[config.mk]
export PLATFORM = asap7
export DESIGN_NAME = neuron_layer_ctrl_flat
export DESIGN_NICKNAME = d
export VERILOG_FILES = /design/src/rtl/neuron_layer_pkg.sv /design/src/rtl/neuron_layer_ctrl_if.sv /design/src/rtl/neuron_layer_regbank.sv /design/src/rtl/neuron_layer_ctrl.sv /design/src/flat_wrapper.sv
export SDC_FILE = /design/constraint.sdc
export NUM_CORES = 1
export LEC_CHECK = 0
export BUFFER_PORTS_ARGS = -buffer_cell BUFx2_ASAP7_75t_R
export CORE_MARGIN = 1
export CORE_UTILIZATION = 45
export CORNER = TC
export CTS_BUF_LIST = BUFx16f_ASAP7_75t_R
export CTS_CLUSTER_DIAMETER = 30
export DETAILED_ROUTE_END_ITERATION = 6
export PLACE_DENSITY = 0.67
export SKIP_LAST_GASP = 1
export SYNTH_ARGS = -nofsm -noshare
export SYNTH_HDL_FRONTEND = slang
export SYNTH_SLANG_ARGS = --single-unit
[constraint.sdc]
# times in ps, capacitances in fF
create_clock -name CLK -period 310 [get_ports CLK]
set_input_delay 15.5 -clock CLK [delete_from_list [all_inputs] [get_ports CLK]]
set_output_delay 15.5 -clock CLK [all_outputs]
set_load 2 [all_outputs]
[src/rtl/neuron_layer_pkg.sv]
// Shared definitions for the neuron layer controller: FSM states,
// CTRL/STATUS bit positions and the register-map base offsets.
package neuron_layer_pkg;

    typedef enum logic [1:0] {
        S_IDLE  = 2'd0,
        S_ISSUE = 2'd1,
        S_WAIT  = 2'd2,
        S_DONE  = 2'd3
    } state_e;

    localparam int ADDR_CTRL   = 0;
    localparam int ADDR_STATUS = 1;
    localparam int IN_BASE     = 2;

    localparam int CTRL_SRST  = 0;
    localparam int CTRL_START = 1;

    localparam int ST_IDLE = 0;
    localparam int ST_DONE = 1;
    localparam int ST_OVF  = 2;
    localparam int ST_TO   = 3;
    localparam int ST_WERR = 4;

    function automatic int W_BASE(input int ni);
        return IN_BASE + ni;
    endfunction

    function automatic int B_BASE(input int ni, input int nn);
        return W_BASE(ni) + nn * ni;
    endfunction

    function automatic int R_BASE(input int ni, input int nn);
        return B_BASE(ni, nn) + nn;
    endfunction

endpackage

[src/rtl/neuron_layer_ctrl_if.sv]
// Register port between the SCI slave network interface (master) and the
// controller (slave).
// Handshake: a request (WREQ/RREQ) is taken in the single cycle it is high;
// the slave always accepts and answers with a one-cycle WACK/RVALID pulse
// exactly one cycle later. RDATA holds its value until the next read.
interface neuron_layer_ctrl_if #(
    parameter int ADDR_WIDTH = 6,
    parameter int WIDTH      = 8
) ();
    logic                  WREQ;
    logic [ADDR_WIDTH-1:0] WADDR;
    logic [WIDTH-1:0]      WDATA;
    logic                  WACK;
    logic                  RREQ;
    logic [ADDR_WIDTH-1:0] RADDR;
    logic [WIDTH-1:0]      RDATA;
    logic                  RVALID;

    modport master (output WREQ, WADDR, WDATA, RREQ, RADDR,
                    input  WACK, RDATA, RVALID);
    modport slave  (input  WREQ, WADDR, WDATA, RREQ, RADDR,
                    output WACK, RDATA, RVALID);
endinterface

[src/rtl/neuron_layer_regbank.sv]
// Register file for the neuron layer: inputs, weights, biases, results,
// CTRL soft-reset level and the sticky write-error flag. Also drives the
// core-facing operand muxes for the neuron selected by idx.
module neuron_layer_regbank import neuron_layer_pkg::*; #(
    parameter int NUM_INPUTS  = 2,
    parameter int NUM_NEURONS = 4,
    parameter int WIDTH       = 8,
    parameter int ADDR_WIDTH  = 6,
    parameter int IDX_W       = 2
) (
    input  logic                        clk,
    input  logic                        rst,
    neuron_layer_ctrl_if.slave          bus,
    input  logic                        busy,
    input  logic                        idle,
    input  logic                        st_done,
    input  logic                        st_ovf,
    input  logic                        st_to,
    input  logic [IDX_W-1:0]            idx,
    input  logic                        res_we,
    input  logic [WIDTH-1:0]            res_data,
    output logic                        soft_reset,
    output logic                        start_req,
    output logic [NUM_INPUTS*WIDTH-1:0] core_weights,
    output logic [WIDTH-1:0]            core_bias,
    output logic [NUM_INPUTS*WIDTH-1:0] core_values
);
    localparam int WB = W_BASE(NUM_INPUTS);
    localparam int BB = B_BASE(NUM_INPUTS, NUM_NEURONS);
    localparam int RB = R_BASE(NUM_INPUTS, NUM_NEURONS);

    logic [WIDTH-1:0] in_q  [NUM_INPUTS],  in_d  [NUM_INPUTS];
    logic [WIDTH-1:0] w_q   [NUM_NEURONS*NUM_INPUTS], w_d [NUM_NEURONS*NUM_INPUTS];
    logic [WIDTH-1:0] b_q   [NUM_NEURONS], b_d   [NUM_NEURONS];
    logic [WIDTH-1:0] res_q [NUM_NEURONS], res_d [NUM_NEURONS];
    logic             srst_q, srst_d, err_q, err_d, wack_q, wack_d, rvalid_q, rvalid_d;
    logic [WIDTH-1:0] rdata_q, rdata_d, rd_mux;

    // Write decode: operand writes are blocked while a sequence runs.
    always_comb begin
        in_d = in_q; w_d = w_q; b_d = b_q; res_d = res_q;
        srst_d = srst_q; err_d = err_q; start_req = 1'b0;
        wack_d = bus.WREQ;
        if (bus.WREQ) begin
            if (bus.WADDR == ADDR_WIDTH'(ADDR_CTRL)) begin
                srst_d    = bus.WDATA[CTRL_SRST];
                start_req = bus.WDATA[CTRL_START] && !srst_q && !bus.WDATA[CTRL_SRST];
            end
            for (int i = 0; i < NUM_INPUTS; i++)
                if (bus.WADDR == ADDR_WIDTH'(IN_BASE + i)) begin
                    if (busy) err_d = 1'b1; else in_d[i] = bus.WDATA;
                end
            for (int k = 0; k < NUM_NEURONS*NUM_INPUTS; k++)
                if (bus.WADDR == ADDR_WIDTH'(WB + k)) begin
                    if (busy) err_d = 1'b1; else w_d[k] = bus.WDATA;
                end
            for (int n = 0; n < NUM_NEURONS; n++)
                if (bus.WADDR == ADDR_WIDTH'(BB + n)) begin
                    if (busy) err_d = 1'b1; else b_d[n] = bus.WDATA;
                end
        end
        if (res_we)
            for (int n = 0; n < NUM_NEURONS; n++)
                if (idx == IDX_W'(n)) res_d[n] = res_data;
        if (srst_q) begin
            for (int n = 0; n < NUM_NEURONS; n++) res_d[n] = '0;
            err_d = 1'b0;
        end
    end

    // Read decode; unmapped addresses read as zero.
    always_comb begin
        rd_mux = '0;
        if (bus.RADDR == ADDR_WIDTH'(ADDR_CTRL)) rd_mux[CTRL_SRST] = srst_q;
        if (bus.RADDR == ADDR_WIDTH'(ADDR_STATUS)) begin
            rd_mux[ST_IDLE] = idle;
            rd_mux[ST_DONE] = st_done;
            rd_mux[ST_OVF]  = st_ovf;
            rd_mux[ST_TO]   = st_to;
            rd_mux[ST_WERR] = err_q;
        end
        for (int i = 0; i < NUM_INPUTS; i++)
            if (bus.RADDR == ADDR_WIDTH'(IN_BASE + i)) rd_mux = in_q[i];
        for (int k = 0; k < NUM_NEURONS*NUM_INPUTS; k++)
            if (bus.RADDR == ADDR_WIDTH'(WB + k)) rd_mux = w_q[k];
        for (int n = 0; n < NUM_NEURONS; n++) begin
            if (bus.RADDR == ADDR_WIDTH'(BB + n)) rd_mux = b_q[n];
            if (bus.RADDR == ADDR_WIDTH'(RB + n)) rd_mux = res_q[n];
        end
        rvalid_d = bus.RREQ;
        rdata_d  = bus.RREQ ? rd_mux : rdata_q;
    end

    // Operand muxes toward the core for the currently selected neuron.
    always_comb begin
        core_weights = '0;
        core_bias    = '0;
        core_values  = '0;
        for (int n = 0; n < NUM_NEURONS; n++)
            if (idx == IDX_W'(n)) begin
                core_bias = b_q[n];
                for (int i = 0; i < NUM_INPUTS; i++)
                    core_weights[i*WIDTH +: WIDTH] = w_q[n*NUM_INPUTS + i];
            end
        for (int i = 0; i < NUM_INPUTS; i++)
            core_values[i*WIDTH +: WIDTH] = in_q[i];
    end

    // Register state update.
    always_ff @(posedge clk) begin
        if (rst) begin
            for (int i = 0; i < NUM_INPUTS; i++) in_q[i] <= '0;
            for (int k = 0; k < NUM_NEURONS*NUM_INPUTS; k++) w_q[k] <= '0;
            for (int n = 0; n < NUM_NEURONS; n++) begin
                b_q[n]   <= '0;
                res_q[n] <= '0;
            end
            srst_q <= 1'b0; err_q <= 1'b0; wack_q <= 1'b0;
            rvalid_q <= 1'b0; rdata_q <= '0;
        end else begin
            in_q <= in_d; w_q <= w_d; b_q <= b_d; res_q <= res_d;
            srst_q <= srst_d; err_q <= err_d; wack_q <= wack_d;
            rvalid_q <= rvalid_d; rdata_q <= rdata_d;
        end
    end

    assign bus.WACK   = wack_q;
    assign bus.RVALID = rvalid_q;
    assign bus.RDATA  = rdata_q;
    assign soft_reset = srst_q;
endmodule

[src/rtl/neuron_layer_ctrl.sv]
// Time-multiplexes one neuron core over NUM_NEURONS channels: issues each
// neuron with a start pulse, collects results, and guards each core
// evaluation with a timeout watchdog.
module neuron_layer_ctrl import neuron_layer_pkg::*; #(
    parameter int NUM_INPUTS     = 2,
    parameter int NUM_NEURONS    = 4,
    parameter int WIDTH          = 8,
    parameter int ADDR_WIDTH     = 6,
    parameter int TIMEOUT_CYCLES = 255
) (
    input  logic                        CLK,
    input  logic                        RST,
    neuron_layer_ctrl_if.slave          bus,
    output logic                        CORE_RST,
    output logic [NUM_INPUTS*WIDTH-1:0] CORE_WEIGHTS,
    output logic [WIDTH-1:0]            CORE_BIAS,
    output logic [NUM_INPUTS*WIDTH-1:0] CORE_VALUES,
    output logic                        CORE_START,
    input  logic                        CORE_READY,
    input  logic [WIDTH-1:0]            CORE_VALUE_OUT,
    input  logic                        CORE_VALID_OUT,
    input  logic                        CORE_OVERFLOW,
    output logic                        BUSY,
    output logic                        DONE_IRQ,
    output logic [1:0]                  DBG_STATE
);
    localparam int IDX_W = (NUM_NEURONS > 1) ? $clog2(NUM_NEURONS) : 1;
    localparam int CNT_W = $clog2(TIMEOUT_CYCLES + 1);

    state_e           state_q, state_d;
    logic [IDX_W-1:0] idx_q, idx_d;
    logic [CNT_W-1:0] cnt_q, cnt_d;
    logic             start_q, start_d, irq_q, irq_d;
    logic             done_q, done_d, ovf_q, ovf_d, to_q, to_d;
    logic             res_we, soft_reset, start_req;

    neuron_layer_regbank #(
        .NUM_INPUTS(NUM_INPUTS), .NUM_NEURONS(NUM_NEURONS), .WIDTH(WIDTH),
        .ADDR_WIDTH(ADDR_WIDTH), .IDX_W(IDX_W)
    ) u_regbank (
        .clk(CLK), .rst(RST), .bus(bus),
        .busy(BUSY), .idle(state_q == S_IDLE),
        .st_done(done_q), .st_ovf(ovf_q), .st_to(to_q),
        .idx(idx_q), .res_we(res_we), .res_data(CORE_VALUE_OUT),
        .soft_reset(soft_reset), .start_req(start_req),
        .core_weights(CORE_WEIGHTS), .core_bias(CORE_BIAS), .core_values(CORE_VALUES)
    );

    // Sequencer: issue each neuron, wait for its result or a timeout.
    always_comb begin
        state_d = state_q; idx_d = idx_q; cnt_d = cnt_q;
        start_d = 1'b0; irq_d = 1'b0; res_we = 1'b0;
        done_d = done_q; ovf_d = ovf_q; to_d = to_q;
        if (soft_reset) begin
            state_d = S_IDLE; idx_d = '0; cnt_d = '0;
            done_d = 1'b0; ovf_d = 1'b0; to_d = 1'b0;
        end else begin
            case (state_q)
                S_IDLE: if (start_req) begin
                    idx_d = '0; done_d = 1'b0; ovf_d = 1'b0; to_d = 1'b0;
                    state_d = S_ISSUE;
                end
                S_ISSUE: if (CORE_READY) begin
                    start_d = 1'b1; cnt_d = '0; state_d = S_WAIT;
                end
                S_WAIT: begin
                    // A result arriving on the terminal count still counts.
                    if (CORE_VALID_OUT) begin
                        res_we = 1'b1;
                        ovf_d  = ovf_q | CORE_OVERFLOW;
                        if (idx_q == IDX_W'(NUM_NEURONS - 1)) begin
                            state_d = S_DONE;
                        end else begin
                            idx_d   = idx_q + 1'b1;
                            state_d = S_ISSUE;
                        end
                    end else if (cnt_q == CNT_W'(TIMEOUT_CYCLES - 1)) begin
                        to_d = 1'b1; state_d = S_IDLE;
                    end else begin
                        cnt_d = cnt_q + 1'b1;
                    end
                end
                S_DONE: begin
                    done_d = 1'b1; irq_d = 1'b1; state_d = S_IDLE;
                end
                default: state_d = S_IDLE;
            endcase
        end
    end

    // Sequencer state and sticky status flops.
    always_ff @(posedge CLK) begin
        if (RST) begin
            state_q <= S_IDLE; idx_q <= '0; cnt_q <= '0;
            start_q <= 1'b0; irq_q <= 1'b0;
            done_q <= 1'b0; ovf_q <= 1'b0; to_q <= 1'b0;
        end else begin
            state_q <= state_d; idx_q <= idx_d; cnt_q <= cnt_d;
            start_q <= start_d; irq_q <= irq_d;
            done_q <= done_d; ovf_q <= ovf_d; to_q <= to_d;
        end
    end

    assign CORE_RST   = RST | soft_reset;
    assign CORE_START = start_q;
    assign DONE_IRQ   = irq_q;
    assign BUSY       = (state_q != S_IDLE);
    assign DBG_STATE  = state_q;
endmodule

[src/flat_wrapper.sv]
// flat-port wrapper written by rule: the top's interface ports become plain ports
module neuron_layer_ctrl_flat import neuron_layer_pkg::*;
#(
    parameter int NUM_INPUTS     = 2,
    parameter int NUM_NEURONS    = 4,
    parameter int WIDTH          = 8,
    parameter int ADDR_WIDTH     = 6,
    parameter int TIMEOUT_CYCLES = 255
)
  (CLK, RST, CORE_RST, CORE_WEIGHTS, CORE_BIAS, CORE_VALUES, CORE_START, CORE_READY, CORE_VALUE_OUT, CORE_VALID_OUT, CORE_OVERFLOW, BUSY, DONE_IRQ, DBG_STATE, bus_WREQ, bus_WADDR, bus_WDATA, bus_RREQ, bus_RADDR, bus_WACK, bus_RDATA, bus_RVALID);
  neuron_layer_ctrl_if #(.ADDR_WIDTH(ADDR_WIDTH), .WIDTH(WIDTH)) bus_i ();
  input  logic CLK;
  input  logic RST;
  output logic CORE_RST;
  output logic [NUM_INPUTS*WIDTH-1:0] CORE_WEIGHTS;
  output logic [WIDTH-1:0] CORE_BIAS;
  output logic [NUM_INPUTS*WIDTH-1:0] CORE_VALUES;
  output logic CORE_START;
  input  logic CORE_READY;
  input  logic [WIDTH-1:0] CORE_VALUE_OUT;
  input  logic CORE_VALID_OUT;
  input  logic CORE_OVERFLOW;
  output logic BUSY;
  output logic DONE_IRQ;
  output logic [1:0] DBG_STATE;
  input wire logic [$bits(bus_i.WREQ)-1:0] bus_WREQ;
  input wire logic [$bits(bus_i.WADDR)-1:0] bus_WADDR;
  input wire logic [$bits(bus_i.WDATA)-1:0] bus_WDATA;
  input wire logic [$bits(bus_i.RREQ)-1:0] bus_RREQ;
  input wire logic [$bits(bus_i.RADDR)-1:0] bus_RADDR;
  output wire logic [$bits(bus_i.WACK)-1:0] bus_WACK;
  output wire logic [$bits(bus_i.RDATA)-1:0] bus_RDATA;
  output wire logic [$bits(bus_i.RVALID)-1:0] bus_RVALID;
  assign bus_i.WREQ = bus_WREQ;
  assign bus_i.WADDR = bus_WADDR;
  assign bus_i.WDATA = bus_WDATA;
  assign bus_i.RREQ = bus_RREQ;
  assign bus_i.RADDR = bus_RADDR;
  assign bus_WACK = bus_i.WACK;
  assign bus_RDATA = bus_i.RDATA;
  assign bus_RVALID = bus_i.RVALID;
  neuron_layer_ctrl #(.NUM_INPUTS(NUM_INPUTS), .NUM_NEURONS(NUM_NEURONS), .WIDTH(WIDTH), .ADDR_WIDTH(ADDR_WIDTH), .TIMEOUT_CYCLES(TIMEOUT_CYCLES)) u_core (.CLK(CLK), .RST(RST), .bus(bus_i), .CORE_RST(CORE_RST), .CORE_WEIGHTS(CORE_WEIGHTS), .CORE_BIAS(CORE_BIAS), .CORE_VALUES(CORE_VALUES), .CORE_START(CORE_START), .CORE_READY(CORE_READY), .CORE_VALUE_OUT(CORE_VALUE_OUT), .CORE_VALID_OUT(CORE_VALID_OUT), .CORE_OVERFLOW(CORE_OVERFLOW), .BUSY(BUSY), .DONE_IRQ(DONE_IRQ), .DBG_STATE(DBG_STATE));
endmodule
==> implementation parameters, run 1 <==
Parameter                              Value

Placement
  Last weighted congestion value of the routability-driven placer ... 0.640
  IO Port Bufs ... 90
  DP Wirelength ... 2600 um
  Placed Instances ... 1,227

Cells and area
  Number of inserted filler cells in the final layout ... 1,516
  Number of nets in the final layout ... 1,176
  Storage cell area ... 50.5 um2
  Utilization after layout ... 51.5%
  Share of final-layout standard cells stronger than drive strength 1 ... 40.1%
  Final antenna diode count ... 0
  Area taken by multi-input logic gates ... 71.2 um2
  Final cell count without fillers ... 1,280
  Signed area change from the synthesized netlist to the final layout ... 13.2%

Die
  Die Height ... 19.2 um
  Std-Cell Rows ... 63
  Std-Cell Core Area ... 291 um2
  Initial core utilization ... 45.5%
  Number of top-level pins ... 91
  Die Area ... 367 um2
  Die extent in x ... 19.2 um

Timing
  Final-report max-slew violation count ... 0
  Hold violation count in the final report ... 1
  Least setup slack across all paths after layout ... -14.4 ps
  Unrepaired setup endpoints after global routing ... yes
  Peak Freq ... 3.08 GHz
  Final setup viols ... 9
  Final critical delay including setup and external delays ... 324 ps
  Worst Max-Slew Pin Slew ... 164 ps
  Worst Hold Slack ... -0.473 ps
  Worst clock skew ... 10.0 ps
  Fin Setup TNS ... -56.5 ps
  Worst slew margin relative to its limit ... 48.8%
  Final cycle utilization of the critical path ... 105%

Route
  Antenna viol nets, final ... 0
  Wirelength, routed ... 3610 um
  Via count ... 10,700
  Number of design rule violations left after detail routing ... 0
  Number of violations reported at the end of detailed-routing iteration 0 ... 373
  Routed WL per cell ... 2.82 um
  Via-to-Cell Ratio ... 8.38
  Number of iterations in the first detailed-routing pass ... 4

Critical path
  Critical path startpoint category ... flop
  Maximum fanout along the worst path ... 46
  Type of the worst setup path ... reg2out
  Signal arrival time at the worst endpoint ... 309 ps
  Endpoint required time on the critical path ... 295 ps
  Internal reg-to-reg setup slack ... 12 ps
  Capturing element type of the critical path ... output pin

Global routing
  GR Util M4 ... 3.36%
  Global-route track usage on M2 ... 29.4%
  Layer carrying the most global-route usage ... M2
  Maximum number of pins on one net before global-route repair ... 72
  Via count of the first global-routing pass ... 9,120
  First-pass GRT wire length ... 5290 um
  Overall fraction of global-route tracks in use ... 11.8%
  M3 usage ... 22.5%
  Grt ovf ... 0

CTS
  Clock buffers created by TritonCTS ... 17
  Clock slew at reported path FFs ... 15 ps
  Deepest level of the CTS H-tree ... 4
  TritonCTS clock tree ... built
  Later-pin clock latency in the skew report ... 66 ps
  Clock tree sinks ... 173
  Deepest clock path buffer count ... 2
  Clock root buffer ... BUFx16f

Synth
  Number of synthesized register bits ... 173
  Sequential element share of the synthesized area ... 38.1%
  Ys Warns ... 1
  Netlist area before placement ... 133 um2
  Mapped Avg Cell Area ... 0.126 um2
  Post-synth top area cell ... DFFHQNx1
  Cell count after synthesis ... 1,052
  Unique masters post-synth ... 33
  Area contributors post-synth ... DFFHQNx1, OA211x2, NAND2x1, AO21x1, BUFx2
  Syn_nets ... 1,087
  Area share of the leading cell type in the synthesized netlist ... 38.1%

Min path
  Hold Crit Class ... in2reg

Job
  Max-capacitance violation count ... 0

Pwr
  Highest ir drop seen on vdd ... 6.36 mV
  Static leakage ... 0.157 uW
  Ratio of total power to cell area ... 10,100 mW/mm2

Status
  Violations in the final reports ... hold timing, setup timing
  Result of the run ... finished with violations
repair_timing:
| action | 4_1_cts | 5_1_grt |
|---|---|---|
| hold endpoints to repair | 42 | 0 |
| setup buffers | 3 | 3 |
| endpoints found under the setup margin | 23 | 19 |
| hold buffers | 15 | 0 |
| gates resized for setup | 3 | 6 |
routing by layer:
layer / part of all wire (%) / routed length [um]
M2: 40 / 1440
M3: 47 / 1680
M4: 12 / 416
M5: 1.7 / 62
M6: 0.083 / 3
M7: 0 / 0
Yosys cell counts:
cell	count
OA211x2	191
DFFHQNx1	173
NAND2x1	149
AO21x1	129
INVx1	101
BUFx2	82
NOR2x1	37
OR3x1	25
OA222x2	20
AND3x1	19
OR2x2	17
AND2x2	14
OA22x2	14
OR4x1	14
OA21x2	13
AND4x1	7
OAI21x1	7
AND5x1	6
OR5x1	6
OAI22x1	5
AO221x1	4
AOI21x1	4
AO22x1	3
BUFx6f	2
NOR3x1	2
AO211x2	1
AO31x2	1
AOI211x1	1
AOI221x1	1
BUFx3	1
INVx2	1
OR4x2	1
XOR2x2	1
registers in the layout (all words and copies together), names as in the netlist, 2 cells and up:
name                          count
u_core.DBG_STATE                  2
u_core.u_regbank.core_values     16
u_core.u_regbank.bus.RDATA        8
u_core.u_regbank.res_q           32
u_core.idx_q                      2
u_core.u_regbank.b_q             32
u_core.cnt_q                      8
u_core.u_regbank.w_q             64
stage by stage:
step	setup WS, ps	area [um2]	total power, uW
after floorplan	7.02	133	762
final	-14.4	150	1520
after global placement	1.52	141	790
after detailed placement	2.72	141	791
after global routing	-5.43	150	1540
after CTS	-0.699	149	1520
layout by cell type, fill, tap and decap left out, types with 7 or more instances in the layout:
master / n
AND2x2: 14
AND3x1: 19
AND4x1: 7
AO21x1: 129
BUFx16f: 20
BUFx2: 104
BUFx3: 46
DFFHQNx1: 172
INVx1: 100
INVx2: 8
NAND2x1: 149
NOR2x1: 37
OA211x2: 191
OA21x2: 13
OA222x2: 20
OA22x2: 14
OAI21x1: 7
OR2x2: 17
OR3x1: 25
OR4x1: 14
kinds of logic (layout without fill, tap and decap cells):
logic type | Yosys count | count (layout) | share of synthesized area (%)
AO/OA/AOI/OAI | 394 | 394 | 33.4
AND/OR/NAND/NOR | 297 | 297 | 20.2
buffers and inverters | 187 | 289 | 8.17
flip-flops | 173 | 173 | 38.1
XOR/XNOR | 1 | 1 | 0.121
worst max-delay path, cell delays in order (launching register included):
cell and delay (ps):
DFFHQNx3 86, BUFx16f 36, NAND2x1 27, OA211x2 31, AO21x1 18, BUFx2 23
power breakdown:
group	leakage [uW]	switching [uW]	internal, uW	total (uW)
combinational	0.108	58.9	38.9	97.8
clock	0.0109	304	436	740
sequential	0.0380	4.81	673	678
total	0.157	368	1150	1520
final timing paths:
kind,start,end,cells after the start
setup reg to reg,u_core.DBG_STATE[1]$_SDFFE_PP0P_,u_core.u_regbank.w_q[2]$_SDFFE_PP0P_,5
hold / removal,RST,u_core.u_regbank.bus.RDATA[0]$_SDFFE_PP0P_,3
hold reg to reg,u_core.u_regbank.bus.RDATA[0]$_SDFFE_PP0P_,u_core.u_regbank.bus.RDATA[0]$_SDFFE_PP0P_,1
setup / recovery,u_core.idx_q[0]$_SDFFE_PP0P_,CORE_WEIGHTS[0],5
cell type report:
type | instances | share of cell area (%)
Multi-Input combinational cell | 692 | 47.5
Sequential cell | 173 | 33.7
Timing Repair Buffer | 155 | 8.50
Clock buffer | 19 | 4.06
Inverter | 102 | 3.00
Tap cell | 126 | 2.45
Clock inverter | 13 | 0.846
Note: power is estimated with default switching activity, not from simulation.
==> inputs of run 2 (changes only) <==
--- a/config.mk
+++ b/config.mk
@@ -6,6 +6,7 @@
 export NUM_CORES = 1
 export LEC_CHECK = 0
 export BUFFER_PORTS_ARGS = -buffer_cell BUFx2_ASAP7_75t_R
+export CORE_ASPECT_RATIO = 0.9
 export CORE_MARGIN = 1
 export CORE_UTILIZATION = 45
 export CORNER = TC
==> implementation parameters, run 2 (synthesized netlist as in run 1, its figures left out) <==
Parameter                              Value

Cells and area
  Commonest cells after routing, fill and taps aside ... OA211x2, DFFHQNx1, NAND2x1, AO21x1, BUFx2
  Largest registers ... u_core.u_regbank.w_q: 64 flops, u_core.u_regbank.b_q: 32 flops, u_core.u_regbank.res_q: 32 flops
  Number of flip-flops under the largest register name ... 64
  Commonest non-fill, non-tap cell in the layout ... OA211x2
  Register bank with the most flops ... u_core.u_regbank.w_q
  Signed area change from the synthesized netlist to the final layout ... 12.5%
  Number of nets in the final layout ... 1,173
  Final antenna diode count ... 0
  Utilization after layout ... 51.9%
  Share of final-layout standard cells stronger than drive strength 1 ... 39.7%

Timing
  Least setup slack across all paths after layout ... 0.497 ps
  Unrepaired setup endpoints after global routing ... yes
  Worst clock skew ... 8.64 ps
  Peak Freq ... 3.23 GHz
  Worst Max-Slew Pin Slew ... 152 ps
  Worst slew margin relative to its limit ... 52.6%
  Worst Hold Slack ... 5.81 ps
  Final-report max-slew violation count ... 0
  Hold violation count in the final report ... 0
  Final critical delay including setup and external delays ... 310 ps
  Final cycle utilization of the critical path ... 99.8%
  Final setup viols ... 0

Placement
  IO Port Bufs ... 90
  Worst Setup Slack post-DPL ... 10.1 ps
  DP Wirelength ... 2690 um
  Last weighted congestion value of the routability-driven placer ... 0.640

CTS
  Clock buffers created by TritonCTS ... 17
  Clock root buffer ... BUFx16f
  Deepest level of the CTS H-tree ... 4
  Deepest clock path buffer count ... 2
  TritonCTS clock tree ... built
  Clock tree sinks ... 173
  Clock slew at reported path FFs ... 12 ps
  Later-pin clock latency in the skew report ... 62 ps

Die
  Initial core utilization ... 46.1%
  Number of top-level pins ... 91
  Die Area ... 367 um2
  Std-Cell Core Area ... 287 um2
  Die Height ... 18.3 um
  Std-Cell Rows ... 59
  Die extent in x ... 20.1 um

Global routing
  Global-route track usage on M2 ... 28.8%
  Layer carrying the most global-route usage ... M2
  First-pass GRT wire length ... 5300 um
  Via count of the first global-routing pass ... 9,180
  Overall fraction of global-route tracks in use ... 11.6%
  Maximum number of pins on one net before global-route repair ... 65
  M3 usage ... 21.1%
  Grt ovf ... 0
  GR Util M4 ... 4.64%

Route
  Number of iterations in the first detailed-routing pass ... 4
  Via-to-Cell Ratio ... 8.48
  Via count ... 10,700
  Wirelength, routed ... 3640 um
  Routed WL per cell ... 2.87 um
  Antenna viol nets, final ... 0
  Number of design rule violations left after detail routing ... 0
  Number of violations reported at the end of detailed-routing iteration 0 ... 389

Pwr
  Ratio of total power to cell area ... 9900 mW/mm2
  Static leakage ... 0.156 uW
  Highest ir drop seen on vdd ... 5.51 mV

Critical path
  Capturing element type of the critical path ... output pin
  Endpoint required time on the critical path ... 295 ps
  Maximum fanout along the worst path ... 32
  Critical path startpoint category ... flop
  Type of the worst setup path ... reg2out
  Signal arrival time at the worst endpoint ... 294 ps

Job
  Max-capacitance violation count ... 0

Status
  Result of the run ... completed

Min path
  Hold Crit Class ... in2reg
-- run 2: cell type report --
cell class,count,area [um2]
flip-flops and latches,173,50.5
clock inverters,13,1.12
fillers,1488,138
clock buffers,18,5.77
multi-input cells,692,71.2
inverters,102,4.51
well taps,118,3.44
repair buffers,152,12.5
-- run 2: stage by stage --
step                      power (uW)  instance area, um2  setup TNS [ps]  instances
after floorplan                  762                 133               0       1052
final                           1480                 149               0       1268
after detailed placement         791                 140               0       1219
after global routing            1500                 149           -13.8       1268
after global placement           791                 140               0       1219
after CTS                       1480                 148               0       1265
-- run 2: path summary, 6_finish.rpt --
kind,startpoint,to,slack (ps),cells after the start
worst max-delay path,u_core.idx_q[0]$_SDFFE_PP0P_,CORE_WEIGHTS[8],0.5,4
worst min-delay path,RST,u_core.u_regbank.bus.RDATA[0]$_SDFFE_PP0P_,6,3
worst max register to register,u_core.DBG_STATE[0]$_SDFFE_PP0P_,u_core.u_regbank.bus.RDATA[0]$_SDFFE_PP0P_,16,6
worst min register to register,u_core.done_q$_SDFFE_PP0P_,u_core.done_q$_SDFFE_PP0P_,64,1
-- run 2: worst max-delay path, stage by stage, from the launching register on --
cell and delay (ps):
DFFHQNx3 83, BUFx16f 33, OA211x2 48, AO21x1 24, BUFx2 23
-- run 2: power breakdown --
part	total (uW)	switching, uW	internal, uW
clock	698	288	411
sequential	679	5.41	674
combinational	98.2	58.4	39.6
total	1480	351	1120
-- run 2: timing repair --
action	CTS	global route
hold buffers	15	0
resized for setup	2	4
endpoints found under the setup margin	16	14
endpoints found under the hold margin	37	0
setup buffers	0	2
cloned	0	1
pin swaps	0	1
-- run 2: routing by layer --
metal	wire length, um	part of all wire [%]
M3	1620	45
M2	1430	39
M5	75	2.1
M6	0	0
M4	514	14
M7	0	0
